==> src/rtl/jk_reg_bank.sv <==
// Vector of WIDTH JK flip-flops that can also act as a modulo up/down counter
// or a parallel-load register, with registered wrap (tc) and change pulses.
module jk_reg_bank #(
    parameter int unsigned         WIDTH     = 8,
    parameter logic [WIDTH-1:0]    RESET_VAL = '0,
    parameter longint unsigned     MOD       = 0
) (
    input  logic             clk,
    input  logic             reset,
    input  logic             en,
    input  logic [1:0]       mode,
    input  logic [WIDTH-1:0] J,
    input  logic [WIDTH-1:0] K,
    input  logic [WIDTH-1:0] d,
    output logic [WIDTH-1:0] Q,
    output logic [WIDTH-1:0] Qn,
    output logic             tc,
    output logic             changed
);

    localparam int unsigned     W1        = WIDTH + 1;
    localparam longint unsigned MOD_EFF_L = (MOD == 0) ? (64'd1 << WIDTH) : MOD;
    // Modulus and its top value kept one bit wider so 2**WIDTH is representable.
    localparam logic [W1-1:0]    MOD_EFF   = W1'(MOD_EFF_L);
    localparam logic [W1-1:0]    MOD_MAX   = MOD_EFF - W1'(1);
    localparam logic [WIDTH-1:0] Q_MAX     = WIDTH'(MOD_MAX);

    localparam logic [1:0] MODE_JK   = 2'b00;
    localparam logic [1:0] MODE_UP   = 2'b01;
    localparam logic [1:0] MODE_DOWN = 2'b10;
    localparam logic [1:0] MODE_LOAD = 2'b11;

    logic [WIDTH-1:0] q_q, q_d;
    logic             tc_q, tc_d;
    logic             changed_q, changed_d;
    logic [W1-1:0]    q_ext;
    logic [W1-1:0]    d_ext;

    assign q_ext = {1'b0, q_q};
    assign d_ext = {1'b0, d};

    // Next-state selection; hold and clear pulses unless enabled.
    always_comb begin
        q_d       = q_q;
        tc_d      = 1'b0;
        changed_d = 1'b0;
        if (en) begin
            case (mode)
                MODE_JK: begin
                    q_d = (J & ~q_q) | (~K & q_q);
                end
                MODE_UP: begin
                    if (q_ext >= MOD_MAX) begin
                        q_d  = '0;
                        tc_d = 1'b1;
                    end else begin
                        q_d = q_q + WIDTH'(1);
                    end
                end
                MODE_DOWN: begin
                    if (q_q == '0) begin
                        q_d  = Q_MAX;
                        tc_d = 1'b1;
                    end else if (q_ext >= MOD_EFF) begin
                        q_d = Q_MAX;
                    end else begin
                        q_d = q_q - WIDTH'(1);
                    end
                end
                MODE_LOAD: begin
                    q_d = (d_ext >= MOD_EFF) ? Q_MAX : d;
                end
                default: begin
                    q_d = q_q;
                end
            endcase
            changed_d = (q_d != q_q);
        end
    end

    always_ff @(posedge clk) begin
        if (reset) begin
            q_q       <= RESET_VAL;
            tc_q      <= 1'b0;
            changed_q <= 1'b0;
        end else begin
            q_q       <= q_d;
            tc_q      <= tc_d;
            changed_q <= changed_d;
        end
    end

    assign Q       = q_q;
    assign Qn      = ~q_q;
    assign tc      = tc_q;
    assign changed = changed_q;

endmodule

==> config.mk <==
export PLATFORM = ihp-sg13g2
export DESIGN_NAME = jk_reg_bank
export DESIGN_NICKNAME = d
export VERILOG_FILES = /design/src/rtl/jk_reg_bank.sv
export SDC_FILE = /design/constraint.sdc
export NUM_CORES = 1
export LEC_CHECK = 0
export BUFFER_PORTS_ARGS = -buffer_cell sg13g2_buf_2
export CAP_MARGIN = 0
export CORE_MARGIN = 20
export CORE_UTILIZATION = 40
export DETAILED_ROUTE_END_ITERATION = 12
export PLACE_DENSITY_LB_ADDON = 0.08
export SLEW_MARGIN = 15
export SYNTH_ARGS = -nofsm -noshare
export SYNTH_HDL_FRONTEND = slang
export SYNTH_SLANG_ARGS = --single-unit
==> constraint.sdc <==
create_clock -name clk -period 1.39 [get_ports clk]
set_input_delay 0.139 -clock clk [delete_from_list [all_inputs] [get_ports clk]]
set_output_delay 0.139 -clock clk [all_outputs]
set_load 0.02 [all_outputs]
==> results by group, run 1 <==
Global route
  – All-Layer GR Usage: under 10%
  – First-pass GRT wire length: 11,600 um
  – Vias in the first global route: 1,877
  – Initial antenna violation count: 0
  – Largest net degree at the start of global routing: 9
  – GRT overflow: 0

Yosys
  – Unique cell type count in the Yosys netlist: 34
  – Yosys Warn Count: 1
  – Post-synthesis register bit count: 10
  – Area contributors post-synth: dfrbpq_1 18%, buf_8 9.3%, o21ai_1 8.8%
  – Largest area contributor in the netlist: dfrbpq_1
  – Synthesized area: 0.00278 sq mm
  – Post-synth top area share: between 10% and 20%
  – Seq/Total Area, Yosys: between 15 and 20%
  – Cells after synthesis: 228
  – Mean Syn Cell Area: 12.2 sq um

Clock network
  – Reg clk slew, reported paths: 0.05 ns
  – CTS max path bufs: 2
  – H-tree Lvls: 1
  – Total CTS buffers: 3
  – Worst-Skew Late Latency: 0.17 ns
  – CTS Root Cell: buf_4
  – CTS tree: done
  – Clock sinks: 10
  – Post-CTS Hold Fix Bufs: 0

Worst setup path
  – Depth of the most critical reg-to-reg path: 7
  – Critical Path End Type: register
  – Critical Path RT: roughly 1.4 ns
  – Critical path launch point: Q[2]$_SDFFE_PP0P_
  – Critical-path top delay cell: dfrbpq_1
  – Worst path max stage delay: 0.26 ns
  – Crit path depth: 7
  – CP arrival: 1.31 ns
  – Crit-path leading delay family: compound AO/OA/AOI/OAI gates
  – Worst path most repeated cell: a21oi_1
  – Cell Chain, Critical Path: buf_2 > nand4_1 > o21ai_1 > a221oi_1 > a21oi_1 > nor4_2 > a21oi_1
  – Critical path startpoint category: register
  – Critical path buffer and inverter count: 1
  – Critical Path Fanout Max: 7
  – Worst Setup EP: changed$_SDFF_PP0_
  – Reg2reg end: changed$_SDFF_PP0_
  – Worst r2r src: Q[2]$_SDFFE_PP0P_
  – R2R Setup Slk: 0.13 ns
  – Crit Path Category: register to register

Outcome
  – Status: complete, no violations

Floorplanning
  – Core Area: 0.00659 sq mm
  – # IOs: 47
  – Die height: 123 um
  – Tap Cells: 0
  – Die ar.: 0.0152 sq mm
  – Std-Cell Rows: 21
  – Chip width: 123 um
  – Starting Density: 42.2%

Flow run
  – Max-Cap Viols: 0

STA
  – Fin. Hold Viols: 0
  – Final Cycle Share: between 90% and 100%
  – TNS Setup: 0 ns
  – Fin Hold WS: 0.170 ns
  – Max-fanout violation count: 0
  – Actual slew at the worst max-slew pin: between 0.2 and 0.25 ns
  – Fmax: 0.794 GHz
  – RSZ-0062 raised after global routing: false
  – Worst Skew: 0.00277 ns
  – Max transition margin: 90.4%
  – Setup-failing EPs final: 0
  – Max-slew violation count: 0
  – Min Tclk post-route: 1.26 ns

Route
  – Total Wirelength: around 7300 um
  – Starting DRT DRC Count: 110
  – Routed vias/inst: 6.16
  – DR pass1 iterations: 4
  – DRC: 0
  – Post-route ant nets: 0
  – Via count: approximately 1,900
  – Routed len/inst: 23.9 um

Power and ir drop
  – Max VDD drop: 4.10 mV
  – PD cells: 294 mW/mm^2
  – Pleak: ~210 nW
  – Power, Total: 969 uW

Placed design
  – Detailed Place HPWL: between 6000 and 7000 um
  – RD Place Congestion: 0.524
  – IO buf count: 46
  – Cell Area, Placed: 0.00324 sq mm

Min path
  – HP Class: input port to register

Cells and area
  – Area grow syn2layout: 18.5%
  – Fillers: 449
  – Final Cell Area: 0.00329 sq mm
  – Reg area: 492 sq um
  – Area of the multi-input gates: 0.00187 sq mm
  – Diode count: 0
  – Final Net Count: 338
  – Share of cells above drive strength 1: roughly 22%
  – Commonest non-fill, non-tap cells in the layout: 55 x buf_2, 30 x buf_1, 27 x o21ai_1, 23 x a21oi_1
  – Most common cell after layout, fill and taps aside: buf_2
==> report_power, final <==
part,internal (mW),total [mW],switching (mW)
registers,0.414,0.434,0.0205
logic,0.169,0.382,0.213
clock network,0.0795,0.153,0.0730
==> final cells by class <==
cell class | instances | share of cell area, %
inverter | 14 | 2.48
timing repair buffer | 86 | 22.5
sequential | 10 | 14.9
multi-input combinational | 184 | 56.6
clock buffer | 3 | 1.32
tie | 10 | 2.20
==> state kept, by name, summed over array words and instances, names as in the netlist <==
name,cells
Q,8
changed,1
tc,1
==> cells in the mapped netlist <==
library cell and n:
a21o_1 1, a21oi_1 23, a221oi_1 12, a22oi_1 11, and2_1 4, and3_1 1
and4_1 3, and4_2 1, buf_2 5, buf_4 3, buf_8 11, dfrbpq_1 10
inv_1 11, inv_2 3, mux2_1 6, mux4_1 1, nand2_1 21, nand2b_1 12
nand3_1 10, nand3b_1 2, nand4_1 3, nor2_1 21, nor2_2 1, nor2b_1 6
nor3_1 4, nor4_1 3, nor4_2 1, o21ai_1 27, or2_1 4, or3_1 2
or3_2 1, tiehi 1, xnor2_1 2, xor2_1 1
==> repair_timing <==
item / 4_1_cts / 5_1_grt
resized for setup: 1 / 2
pin swaps: 0 / 1
setup buffers: 0 / 0
endpoints found under the setup margin: 1 / 1
hold endpoints to repair: 0 / 0
==> metal layers <==
| metal | GRT usage, % | part of all wire, % | wire (um) |
|---|---|---|---|
| Metal2 | 15.9 | 49 | 3600 |
| Metal3 | 11.0 | 47 | 3470 |
| Metal4 | 0 | 3.1 | 229 |
| Metal5 | 0 | 0.33 | 24 |
==> worst min path at each step <==
| stage | to | depth (start not counted) | slack, ns | start |
|---|---|---|---|---|
| final | Q[3]$_SDFFE_PP0P_ | 2 | 0.17 | reset |
| after global routing | Q[3]$_SDFFE_PP0P_ | 2 | 0.17 | reset |
| after CTS | Q[3]$_SDFFE_PP0P_ | 2 | 0.17 | reset |
| after detailed placement | tc$_SDFF_PP0_ | 2 | 0.35 | Q[7]$_SDFFE_PP0P_ |
| after global placement | Q[1]$_SDFFE_PP0P_ | 2 | 0.35 | reset |
| after floorplan | Q[2]$_SDFFE_PP0P_ | 1 | 0.19 | reset |
==> per-stage QoR <==
step | worst slack, ns | utilization (%) | instances
floorplan | 0.297 | - | 237
global placement | 0.145 | 49.0 | 303
detailed placement | 0.00994 | 49.1 | 304
CTS | 0.0470 | 49.8 | 307
global route | 0.00121 | 50.0 | 307
finish | 0.130 | 50.0 | 307
==> logic make-up (layout without fill, tap and decap cells) <==
| group | count (synthesis) | count (layout) | share of synthesized area (%) |
|---|---|---|---|
| AND/OR/NAND/NOR | 100 | 100 | 32.5 |
| AO/OA/AOI/OAI | 74 | 74 | 27.3 |
| buffers and inverters | 33 | 103 | 15.5 |
| flip-flops | 10 | 10 | 17.6 |
| multiplexers | 7 | 7 | 5.28 |
| XOR/XNOR | 3 | 3 | 1.57 |
| other | 1 | 10 | 0.261 |
Power figures use the tool's default switching activity.
==> run 2, diff against run 1 <==
CELL_PAD_IN_SITES_DETAIL_PLACEMENT = 1   (was not set)
CELL_PAD_IN_SITES_GLOBAL_PLACEMENT = 2   (was not set)
CORE_UTILIZATION = 32   (was 40)
==> run 2 against run 1 <==
Effect of this change: first-iteration DRC count down 44%; critical endpoint unchanged; flip-flop and latch count unchanged; critical path type unchanged; die area up 17%; power up 0.46%; setup slack worse by 0.010 ns; sequential power up 0.9%; maximum frequency down 0.81%; largest cell class unchanged.
==> results by group, run 2 (synthesis gave the netlist of run 1 again) <==
Outcome
  – Status: complete, no violations

Cells and area
  – Fillers: 656 (+46%)
  – Commonest non-fill, non-tap cells in the layout: 51 x buf_2, 29 x buf_1, 27 x o21ai_1, 23 x a21oi_1
  – Area grow syn2layout: 16.4%
  – Diode count: 0 (unchanged)
  – Final Net Count: 333 (-1.5%)
  – Most common cell after layout, fill and taps aside: buf_2
  – Max reg flops: 8 (unchanged)
  – Share of cells above drive strength 1: 20.5% (-1.6 points)

Clock network
  – Reg clk slew, reported paths: 0.05 ns (about the same)
  – CTS tree: done
  – Total CTS buffers: 3 (unchanged)
  – Clock sinks: 10 (unchanged)
  – H-tree Lvls: 1 (unchanged)
  – CTS Root Cell: buf_4
  – CTS max path bufs: 2 (unchanged)
  – Worst-Skew Late Latency: 0.17 ns (about the same)

Floorplanning
  – Core Area: 0.00805 sq mm (+22%)
  – Starting Density: 34.5% (-7.7 points)
  – Std-Cell Rows: 23 (+9.5%)
  – Tap Cells: 0 (unchanged)
  – Die height: 133 um (+8.0%)
  – Chip width: 133 um (+8.0%)
  – # IOs: 47 (unchanged)
  – Die ar.: 0.0178 sq mm (+17%)

Global route
  – Initial antenna violation count: 0 (unchanged)
  – GRT overflow: 0 (unchanged)
  – All-Layer GR Usage: 6.66% (+0.083 points)
  – First-pass GRT wire length: 13,200 um (+14%)
  – Largest net degree at the start of global routing: 9 (unchanged)
  – Vias in the first global route: 2,005 (+6.8%)

Route
  – Starting DRT DRC Count: 62 (-44%)
  – Routed vias/inst: 6.11 (-0.82%)
  – Via count: 1,845 (-2.4%)
  – DRC: 0 (unchanged)
  – Post-route ant nets: 0 (unchanged)
  – Routed len/inst: 28.1 um (+18%)
  – Total Wirelength: 8480 um (+16%)
  – DR pass1 iterations: 4 (unchanged)

STA
  – Fin Hold WS: 0.179 ns (+0.00907 ns)
  – Max transition margin: 88.1% (-2.3 points)
  – Fmax: 0.787 GHz (-0.81%)
  – Max-fanout violation count: 0 (unchanged)
  – Worst Skew: 0.000963 ns (-0.00181 ns)
  – Actual slew at the worst max-slew pin: 0.298 ns (+0.0585 ns)
  – Setup-failing EPs final: 0 (unchanged)
  – Max-slew violation count: 0 (unchanged)
  – Min Tclk post-route: 1.27 ns (+0.0103 ns)
  – TNS Setup: 0 ns (unchanged)
  – RSZ-0062 raised after global routing: false
  – Fin. Hold Viols: 0 (unchanged)
  – Final Cycle Share: 91.4% (+0.74 points)

Worst setup path
  – Critical Path Fanout Max: 8 (+1)
  – CP arrival: 1.33 ns (+0.02 ns)
  – Crit Path Category: register to register
  – Critical Path End Type: register
  – Critical Path RT: 1.45 ns (about the same)
  – Critical path startpoint category: register

Power and ir drop
  – PD cells: 300 mW/mm^2 (+2.2%)
  – Max VDD drop: 2.10 mV (-49%)
  – Pleak: 279 nW (+31%)

Placed design
  – IO buf count: 46 (unchanged)
  – RD Place Congestion: 0.491 (-6.2%)
  – Detailed Place HPWL: 6950 um (+15%)

Min path
  – HP Class: input port to register

Flow run
  – Max-Cap Viols: 0 (unchanged)
==> run 2: repair_timing <==
action	CTS	global route
endpoints found under the setup margin	0	1
hold buffers	0	0
resized for setup	0	3
setup buffers	0	1
==> run 2: path summary, 6_finish.rpt <==
check                    startpoint            endpoint  slack, ns  cells after the start
hold / removal                reset   Q[1]$_SDFFE_PP0P_       0.18                      2
setup / recovery  Q[0]$_SDFFE_PP0P_  changed$_SDFF_PP0_       0.12                      7
setup reg to reg  Q[0]$_SDFFE_PP0P_  changed$_SDFF_PP0_       0.12                      7
hold reg to reg   Q[7]$_SDFFE_PP0P_       tc$_SDFF_PP0_       0.38                      2
==> run 2: layout make-up <==
class / instances / area, sq um / share of cell area (%)
repair buffers: 81 / 697 / 21.5
clock buffers: 3 / 43.5 / 1.34
tie cells: 10 / 72.6 / 2.24
multi-input cells: 184 / 1850 / 57.3
inverters: 14 / 81.6 / 2.52
flip-flops and latches: 10 / 490 / 15.1
==> run 2: worst max-delay path: stages, from the launching register on <==
cell	delay [ns]
dfrbpq_1	0.28
buf_2	0.17
inv_2	0.10
nand2_1	0.05
a221oi_1	0.10
a221oi_1	0.20
and4_1	0.19
a21oi_1	0.06
==> run 2: stage by stage <==
stage               utilization [%]  cell area, sq um  worst slack [ns]  cells  total power [mW]
floorplan                         -              2850             0.297    237             0.713
global placement               39.5              3180            0.0431    298             0.818
detailed placement             39.5              3180            0.0540    298             0.816
CTS                            40.1              3230            0.0763    301             0.977
global route                   40.2              3240           0.00906    302              1.03
finish                         40.2              3240             0.120    302             0.973
==> run 2: report_power, final <==
group	internal [mW]	switching (mW)
Combinational	0.161	0.217
Sequential	0.413	0.0253
Clock	0.0796	0.0770
==> run 2: layer usage <==
layer   up-vias  routed length [um]  global-route usage [%]
Metal1      969                   -                       -
Metal4        0                  69                  0.0800
Metal5        -                   0                       0
Metal3       16                4030                    11.0
Metal2      860                4370                    16.3
==> run 3, diff against run 2 <==
clock period = 1.3 ns   (was 1.39 ns; I/O delays follow)
==> run 3 against run 2 <==
Effect of this change: clock skew rose by 0.0038 ns; via count fell by 0.60%; sequential share of layout area fell by 0.25 points; setup slack got worse by 0.013 ns; register-to-register slack barely moved; clock power rose by 8%; global-route usage fell by 0.28 points; non-clock buffer count rose by 3; largest cell class unchanged.
==> results by group, run 3 (synthesis gave the netlist of run 1 again) <==
Route
  – WL Metal3: 3840 um (-4.9%)
  – Metal4 wire length: 126 um (+83%)
  – Routed vias/inst: 6.01 (-1.6%)
  – Via count: 1,834 (-0.60%)
  – DRC: 0 (unchanged)
  – Starting DRT DRC Count: 45 (-27%)
  – Total Wirelength: 8400 um (-0.94%)
  – Post-route ant nets: 0 (unchanged)
  – Routed len/inst: 27.5 um (-1.9%)
  – Metal2 WL: 4430 um (+1.3%)
  – DR pass1 iterations: 4 (unchanged)

Clock network
  – Worst-Skew Late Latency: 0.17 ns (about the same)
  – Clock sinks: 10 (unchanged)
  – Reg clk slew, reported paths: 0.05 ns (about the same)
  – CTS max path bufs: 2 (unchanged)
  – Post-CTS Hold Fix Bufs: 0 (unchanged)
  – CTS tree: done
  – Total CTS buffers: 3 (unchanged)
  – CTS Root Cell: buf_4
  – H-tree Lvls: 1 (unchanged)

Global route
  – First-pass GRT wire length: 12,700 um (-3.9%)
  – GRT overflow: 0 (unchanged)
  – Vias in the first global route: 1,902 (-5.1%)
  – Initial antenna violation count: 0 (unchanged)
  – Largest net degree at the start of global routing: 9 (unchanged)
  – All-Layer GR Usage: 6.39% (-0.28 points)

STA
  – Max-fanout violation count: 0 (unchanged)
  – Final Cycle Share: 91.8% (+0.41 points)
  – RSZ-0062 raised after global routing: false
  – Actual slew at the worst max-slew pin: 0.306 ns (+0.00791 ns)
  – Fin Hold WS: 0.166 ns (-0.0134 ns)
  – Worst Skew: 0.00474 ns (+0.00377 ns)
  – Fmax: 0.838 GHz (+6.4%)
  – Setup-failing EPs final: 0 (unchanged)
  – Fin. Hold Viols: 0 (unchanged)
  – TNS Setup: 0 ns (unchanged)
  – Max transition margin: 87.8% (-0.32 points)
  – Max-slew violation count: 0 (unchanged)
  – Min Tclk post-route: 1.19 ns (-0.0769 ns)
  – Final worst-path setup slack: 0.106 ns (-0.0131 ns)

Cells and area
  – Area of the multi-input gates: 0.00185 sq mm (unchanged)
  – Fillers: 649 (-1.1%)
  – Reg area: 497 sq um (+1.5%)
  – Post-layout util: 41.5% (+1.3 points)
  – Most common cell after layout, fill and taps aside: buf_2
  – Final Cell Area: 0.00334 sq mm (+3.2%)
  – Area grow syn2layout: 20.2%
  – Final Net Count: 336 (+0.90%)
  – Post-Layout Cell Count: 305 (+0.99%)
  – Commonest non-fill, non-tap cells in the layout: 51 x buf_2, 27 x o21ai_1, 27 x buf_1, 23 x a21oi_1
  – Share of cells above drive strength 1: 23.6% (+3.1 points)
  – Diode count: 0 (unchanged)
  – Max reg flops: 8 (unchanged)

Floorplanning
  – Std-Cell Rows: 23 (unchanged)
  – # IOs: 47 (unchanged)
  – Starting Density: 34.5% (unchanged)
  – Die ar.: 0.0178 sq mm (unchanged)
  – Die height: 133 um (unchanged)
  – Tap Cells: 0 (unchanged)
  – Core Area: 0.00805 sq mm (unchanged)
  – Chip width: 133 um (unchanged)

Min path
  – Worst Hold End: Q[1]$_SDFFE_PP0P_
  – HP Class: input port to register
  – Hold Crit Depth: 2 (unchanged)
  – Hold_sp: reset

Power and ir drop
  – Comb pwr share: 39.8% (+0.9 points)
  – Power, Total: 1.06 mW (+8.9%)
  – P_sw: 342 uW (+7.1%)
  – Cell-internal power: 717 uW (+9.7%)
  – Net Sw Frac: 32.3% (-0.54 points)
  – PD cells: 317 mW/mm^2 (+5.5%)
  – Pleak: 276 nW (-0.91%)
  – Seq pwr share: 44.2% (-0.8 points)
  – Max VDD drop: 2.33 mV (+11%)
  – Clk network pwr share: 16.0% (about the same)

Worst setup path
  – CP arrival: 1.25 ns (-0.08 ns)
  – R2R Setup Slk: 0.11 ns (about the same)
  – Reg2reg end: changed$_SDFF_PP0_
  – Depth of the most critical reg-to-reg path: 8 (+1)
  – Critical path startpoint category: register
  – Cell Chain, Critical Path: buf_8 > buf_2 > inv_2 > nand2_1 > a221oi_1 > a221oi_1 > and4_1 > a21oi_1
  – Critical-path top delay cell: dfrbpq_2
  – Worst path most repeated cell: a221oi_1
  – Critical Path End Type: register
  – Critical Path RT: 1.36 ns (-0.09 ns)
  – Critical Path Fanout Max: 8 (unchanged)
  – Worst r2r src: Q[1]$_SDFFE_PP0P_
  – Crit Path Category: register to register
  – Worst path max stage delay: 0.22 ns (-0.06 ns)

Placed design
  – Cell Area, Placed: 0.00327 sq mm (+2.9%)
  – RD Place Congestion: 0.494 (+0.47%)
  – IO buf count: 46 (unchanged)
  – Detailed Place HPWL: 6940 um (-0.19%)
  – Placed Instances: 301 (+1.0%)
  – Setup WS pre-CTS: -0.0213 ns (-0.0753 ns)

Outcome
  – Status: complete, no violations

Flow run
  – Max-Cap Viols: 0 (unchanged)
-- run 3: cell count changes in the layout (fill, tap and decap cells not counted) --
cell      change
buf_8         +4
buf_4         +1
inv_1         -1
dfrbpq_2      +4
dfrbpq_1      -4
inv_2         +1
buf_1         -2
-- run 3: final cells by class --
cell class | count | share of cell area (%)
Multi-Input combinational cell | 184 | 55.5
Sequential cell | 10 | 14.9
Timing Repair Buffer | 84 | 23.7
Tie cell | 10 | 2.17
Clock buffer | 3 | 1.30
Inverter | 14 | 2.50
-- run 3: critical path, delay by kind of cell (launching register included) --
| kind | cells | cell delay, ns |
|---|---|---|
| flip-flops | 1 | 0.22 |
| buffers and inverters | 3 | 0.25 |
| AND/OR/NAND/NOR | 2 | 0.24 |
| AO/OA/AOI/OAI | 3 | 0.37 |
-- run 3: power by group through the flow --
stage / registers (mW) / logic, mW / clock network, mW
after global placement: 0.469 / 0.420 / 0
after CTS: 0.465 / 0.425 / 0.178
after floorplan: 0.473 / 0.289 / 0
after detailed placement: 0.470 / 0.420 / 0
after global routing: 0.471 / 0.465 / 0.187
final: 0.468 / 0.421 / 0.170
-- run 3: worst max path at each step --
stage	endpoint	start	slack, ns
final	changed$_SDFF_PP0_	Q[1]$_SDFFE_PP0P_	0.11
after global routing	changed$_SDFF_PP0_	Q[3]$_SDFFE_PP0P_	0.002
after CTS	changed$_SDFF_PP0_	Q[0]$_SDFFE_PP0P_	0.008
after detailed placement	changed$_SDFF_PP0_	Q[1]$_SDFFE_PP0P_	-0.02
after global placement	changed$_SDFF_PP0_	mode[1]	0.008
after floorplan	Q[6]$_SDFFE_PP0P_	Q[4]$_SDFFE_PP0P_	0.21
-- run 3: repair_timing --
action	4_1_cts	5_1_grt
gates resized for setup	4	3
setup endpoints to repair	1	1
pin swaps	1	3
setup buffers	0	1
-- run 3: routing by layer --
layer	track usage (%)	vias to the layer above	part of all wire, %
Metal4	0.187	0	1.5
Metal2	15.4	840	53
Metal3	10.5	21	46
Metal5	0	-	0
Metal1	-	973	-
